==> src/rtl/schoolbook_result_serializer.sv <==
// Result serializer for the schoolbook multiplier: captures one N-bit product
// and streams it LSW-first as W-bit words over a valid/ready port.
//
// Handshake rules (both ports): a transfer happens on a rising clk edge where
// valid & ready are both 1. A producer never drops valid or changes its data
// until that transfer has occurred.
module schoolbook_result_serializer #(
  parameter int N = 1142,
  parameter int W = 64,
  localparam int NW = (N + W - 1) / W,
  localparam int CW = (NW > 1) ? $clog2(NW) : 1
) (
  input  logic          clk,
  input  logic          rst,
  input  logic          in_valid,
  output logic          in_ready,
  input  logic [N-1:0]  in_data,
  output logic          out_valid,
  input  logic          out_ready,
  output logic [W-1:0]  out_data,
  output logic [CW-1:0] out_idx,
  output logic          out_last
);

  localparam logic [CW-1:0] LAST_IDX = CW'(NW - 1);

  typedef enum logic {
    IDLE,
    SEND
  } state_t;

  state_t              state;
  logic [N-1:0]        cap;
  logic [NW*W-1:0]     cap_pad;
  logic [CW-1:0]       nxt_idx;
  logic [W-1:0]        nxt_word;

  // Zero-extend so the top word reads zeros above bit N-1.
  always_comb begin
    cap_pad = '0;
    cap_pad[N-1:0] = cap;
  end

  // Saturate so the select never walks past the padded register.
  assign nxt_idx  = (out_idx == LAST_IDX) ? out_idx : out_idx + 1'b1;
  assign nxt_word = cap_pad[nxt_idx*W +: W];

  always_ff @(posedge clk or posedge rst) begin
    if (rst) begin
      state     <= IDLE;
      cap       <= '0;
      in_ready  <= 1'b0;
      out_valid <= 1'b0;
      out_data  <= '0;
      out_idx   <= '0;
      out_last  <= 1'b0;
    end else begin
      case (state)
        IDLE: begin
          if (in_valid && in_ready) begin
            cap       <= in_data;
            out_data  <= in_data[W-1:0];
            out_idx   <= '0;
            out_last  <= (NW == 1);
            out_valid <= 1'b1;
            in_ready  <= 1'b0;
            state     <= SEND;
          end else begin
            in_ready  <= 1'b1;
            out_valid <= 1'b0;
            out_data  <= '0;
            out_idx   <= '0;
            out_last  <= 1'b0;
          end
        end
        SEND: begin
          // in_ready stays low here, so a product can never be reloaded
          // in the same cycle as the last-word transfer.
          if (out_ready) begin
            if (out_idx == LAST_IDX) begin
              out_valid <= 1'b0;
              out_data  <= '0;
              out_idx   <= '0;
              out_last  <= 1'b0;
              in_ready  <= 1'b1;
              state     <= IDLE;
            end else begin
              out_idx  <= nxt_idx;
              out_data <= nxt_word;
              out_last <= (nxt_idx == LAST_IDX);
            end
          end
        end
        default: begin
          state     <= IDLE;
          in_ready  <= 1'b0;
          out_valid <= 1'b0;
        end
      endcase
    end
  end

endmodule

==> config.mk <==
export PLATFORM = ihp-sg13g2
export DESIGN_NAME = schoolbook_result_serializer
export DESIGN_NICKNAME = d
export VERILOG_FILES = /design/src/rtl/schoolbook_result_serializer.sv
export SDC_FILE = /design/constraint.sdc
export NUM_CORES = 2
export LEC_CHECK = 0
export BUFFER_PORTS_ARGS = -buffer_cell sg13g2_buf_4
export CAP_MARGIN = 20
export CORE_MARGIN = 18
export CORE_UTILIZATION = 55
export CTS_CLUSTER_DIAMETER = 100
export CTS_CLUSTER_SIZE = 6
export DETAILED_ROUTE_END_ITERATION = 16
export GPL_ROUTABILITY_DRIVEN = 0
export PLACE_DENSITY = 0.78
export SLEW_MARGIN = 20
export SYNTH_ARGS = -nofsm -noshare
export SYNTH_HDL_FRONTEND = slang
export SYNTH_SLANG_ARGS = --single-unit
==> constraint.sdc <==
create_clock -name clk -period 47.9 [get_ports clk]
set_input_delay 7.185 -clock clk [delete_from_list [all_inputs] [get_ports clk]]
set_output_delay 7.185 -clock clk [all_outputs]
set_load 0.01 [all_outputs]
==> key figures <==
STA
  – Setup violators final: 0
  – RSZ-0062 raised after global routing: no
  – Fin. Hold Viols: 0
  – Final Cycle Share: about a fifth
  – Clock Skew: ~0.029 ns
  – Worst Tran Pin Value: approximately 1 ns
  – Setup_tns: 0 ns
  – Max-fanout violation count: 1
  – Rel. slew slack: around 60%
  – Min Tclk post-route: approximately 10 ns
  – F_max: around 100 MHz
  – Final Slew Violations: 0

Floorplanning
  – Die W: 479.8 um
  – Core area: between 0.15 and 0.2 sq mm
  – Tapcell Cnt: 0
  – DIE HEIGHT: approximately 480 um
  – Die area: approximately 0.23 sq mm
  – Std-Cell Rows: between 100 and 150
  – Starting density of the core: 55.23%
  – # IOs: 1218

Logic synthesis
  – Distinct cells, synth: 37
  – Most area-hungry cell type in the Yosys netlist: dfrbpq_1
  – Top FF cell, synth: dfrbpq_1
  – Synthesis warning total: 1
  – Sequential area share after synthesis: 54.95%
  – Net Count, Synth: between 6000 and 7000
  – FF+latch count, synth: around 1200
  – Syn Area/Cell: roughly 21 sq um
  – Cells after synthesis: between 5000 and 6000
  – Syn Std Cell Area: 0.1083 sq mm
  – Area contributors post-synth: dfrbpq_1 (55%), mux2_1 (21%), o21ai_1 (4.0%), a21oi_1 (2.5%), a221oi_1 (2.2%)
  – Commonest cells in the netlist: mux2_1 (1235), dfrbpq_1 (1215), o21ai_1 (472)
  – Yosys top cell area share: roughly 55%
  – Most frequent cell after synthesis: mux2_1

Route
  – Vias post-DR: 50890
  – Via-per-instance ratio: 7.425
  – 1st-pass router iterations: 5
  – WL final: 362300 um
  – ANT nets after route: 0
  – Starting DRT DRC Count: between 4000 and 5000
  – Residual DRC: 0
  – Routed len/inst: between 50 and 60 um

Clock network
  – Number of buffers created by CTS: around 250
  – Hold-fix buffers, CTS: 0
  – Worst skew pair latency: approximately 0.44 ns
  – PostCTS Resize Cnt: 0
  – CTS tree: done
  – Root Buffer Master: buf_16
  – CTS H-Tree Depth: 5
  – Max clock buf depth: 4
  – Sink Count: ~1200
  – Postcts setup bufs: 0
  – Clock transition at path regs: 0.03 ns

Worst setup path
  – Crit Path Class: in -> reg
  – R2R Path Start: out_idx[2]$_DFFE_PP0P_
  – WP data required: a little under 50 ns
  – CP Launch Type: primary input
  – CP Max Fanout: 8
  – Worst Reg-to-Reg Cells: 14
  – Arrival time worst endpoint: between 10 and 15 ns
  – CP Capture Type: flop
  – R2R Setup Slk: around 44 ns
  – Reg2reg end: out_data[19]$_DFFE_PP0P_

Min path
  – Endpoint, Worst Hold: out_data[33]$_DFFE_PP0P_
  – Hold path depth: 2
  – Hold_sp: out_data[33]$_DFFE_PP0P_
  – HP Class: reg -> reg

Pwr
  – Max VDD drop: approximately 0.00088 V
  – PwrDens: between 30 and 40 mW/mm^2
  – Static Leak: approximately 5000 nW

Placed design
  – HPWL after DPL: between 300000 and 400000 um
  – Inst Count DP: roughly 6600
  – Port bufs: approximately 1200

Finish
  – Fraction of layout cells with a size suffix above 1: between 20% and 30%
  – Filler cells: slightly below 8000
  – Syn-to-layout area delta: 27.13%
  – Nets: about 8000
  – Final std cells w/o fill: between 6000 and 7000

Global routing
  – Largest net degree at the start of global routing: 17
  – Initial antenna violation count: 3
  – First-pass GRT wire length: 484000 um
  – Congestion Overflow GR: 0
  – GRT Total Usage: between 15 and 20%
  – Vias in the first global route: between 50000 and 60000

Run status
  – Violated checks: fanout limit
  – Status: finished with violations

Job
  – Max_cap viols: 0
-- where the power goes --
group	switching (mW)	total, mW	internal (mW)
sequential	0.228	2.31	2.08
clock	0.356	1.16	0.798
combinational	0.841	1.51	0.669
total	1.42	4.98	3.55
-- cells in the final DEF (no fill, tap or decap), types with 95 or more instances in the layout --
cell type,count
a21o_1,100
nand2_1,268
a21oi_1,296
a22oi_1,169
inv_1,95
a221oi_1,166
mux2_1,1235
buf_1,765
nor2_1,188
buf_16,263
dfrbpq_1,1215
buf_4,1217
o21ai_1,472
-- registers in the layout (all words and copies together), names as in the netlist --
name / cells
out_valid: 1
cap: 1142
in_ready: 1
out_last: 1
state: 1
out_data: 64
out_idx: 5
-- worst max-delay path, cell delays in order --
cell and delay, ns:
buf_4 0.08, and3_1 0.27, buf_1 0.30, buf_1 0.22
buf_1 0.22, buf_1 0.23, buf_1 0.27, buf_1 0.24
buf_1 0.23, buf_1 0.20, buf_1 0.20, buf_1 0.24
buf_1 0.23, buf_1 0.21, mux2_1 0.21
-- worst max-delay path by stage --
stage / from / slack [ns] / cells after the start / end
after detailed placement: in_valid / 37.37 / 15 / cap[1012]$_DFFE_PP0P_
after CTS: in_valid / 37.85 / 15 / cap[734]$_DFFE_PP0P_
final: in_valid / 37.67 / 15 / cap[734]$_DFFE_PP0P_
after global placement: in_valid / 37.52 / 15 / cap[964]$_DFFE_PP0P_
after global routing: in_valid / 37.63 / 15 / cap[900]$_DFFE_PP0P_
after floorplan: rst / 20.18 / 1 / cap[0]$_DFFE_PP0P_
-- cells by family after synthesis --
kind of cell           synth area share [%]
AO/OA/AOI/OAI                         11.55
XOR/XNOR                             0.1206
buffers and inverters                 5.834
flip-flops                            54.95
multiplexers                          21.00
AND/OR/NAND/NOR                       6.544
-- metrics by stage --
step           hold WS [ns]  area (sq um)  setup slack, ns  power [mW]  util (%)
2_1_floorplan        0.2777        108300            20.18       3.361         -
3_3_place_gp         0.2894        125700            37.52       3.720     64.11
3_5_place_dp         0.2928        125700            37.37       3.759     64.11
4_1_cts              0.3018        137700            37.85       4.919     70.20
5_1_grt              0.3134        137700            37.63       5.121     70.20
6_report             0.3059        137700            37.67       4.975     70.21
-- layout make-up --
cell class	instances	area (sq um)	share of cell area, %
Timing Repair Buffer	1982	23220	16.86
Clock buffer	264	11950	8.680
Antenna cell	2	10.89	0.007905
Multi-Input combinational cell	3295	42490	30.85
Inverter	96	524.4	0.3808
Sequential cell	1215	59520	43.22
-- layer usage --
metal | wire length [um] | share of wire, % | GRT usage (%)
Metal5 | 3557 | 0.98 | 0.4715
Metal4 | 30270 | 8.4 | 2.502
Metal3 | 168200 | 46 | 32.73
Metal2 | 160300 | 44 | 43.43
Power figures use the tool's default switching activity.
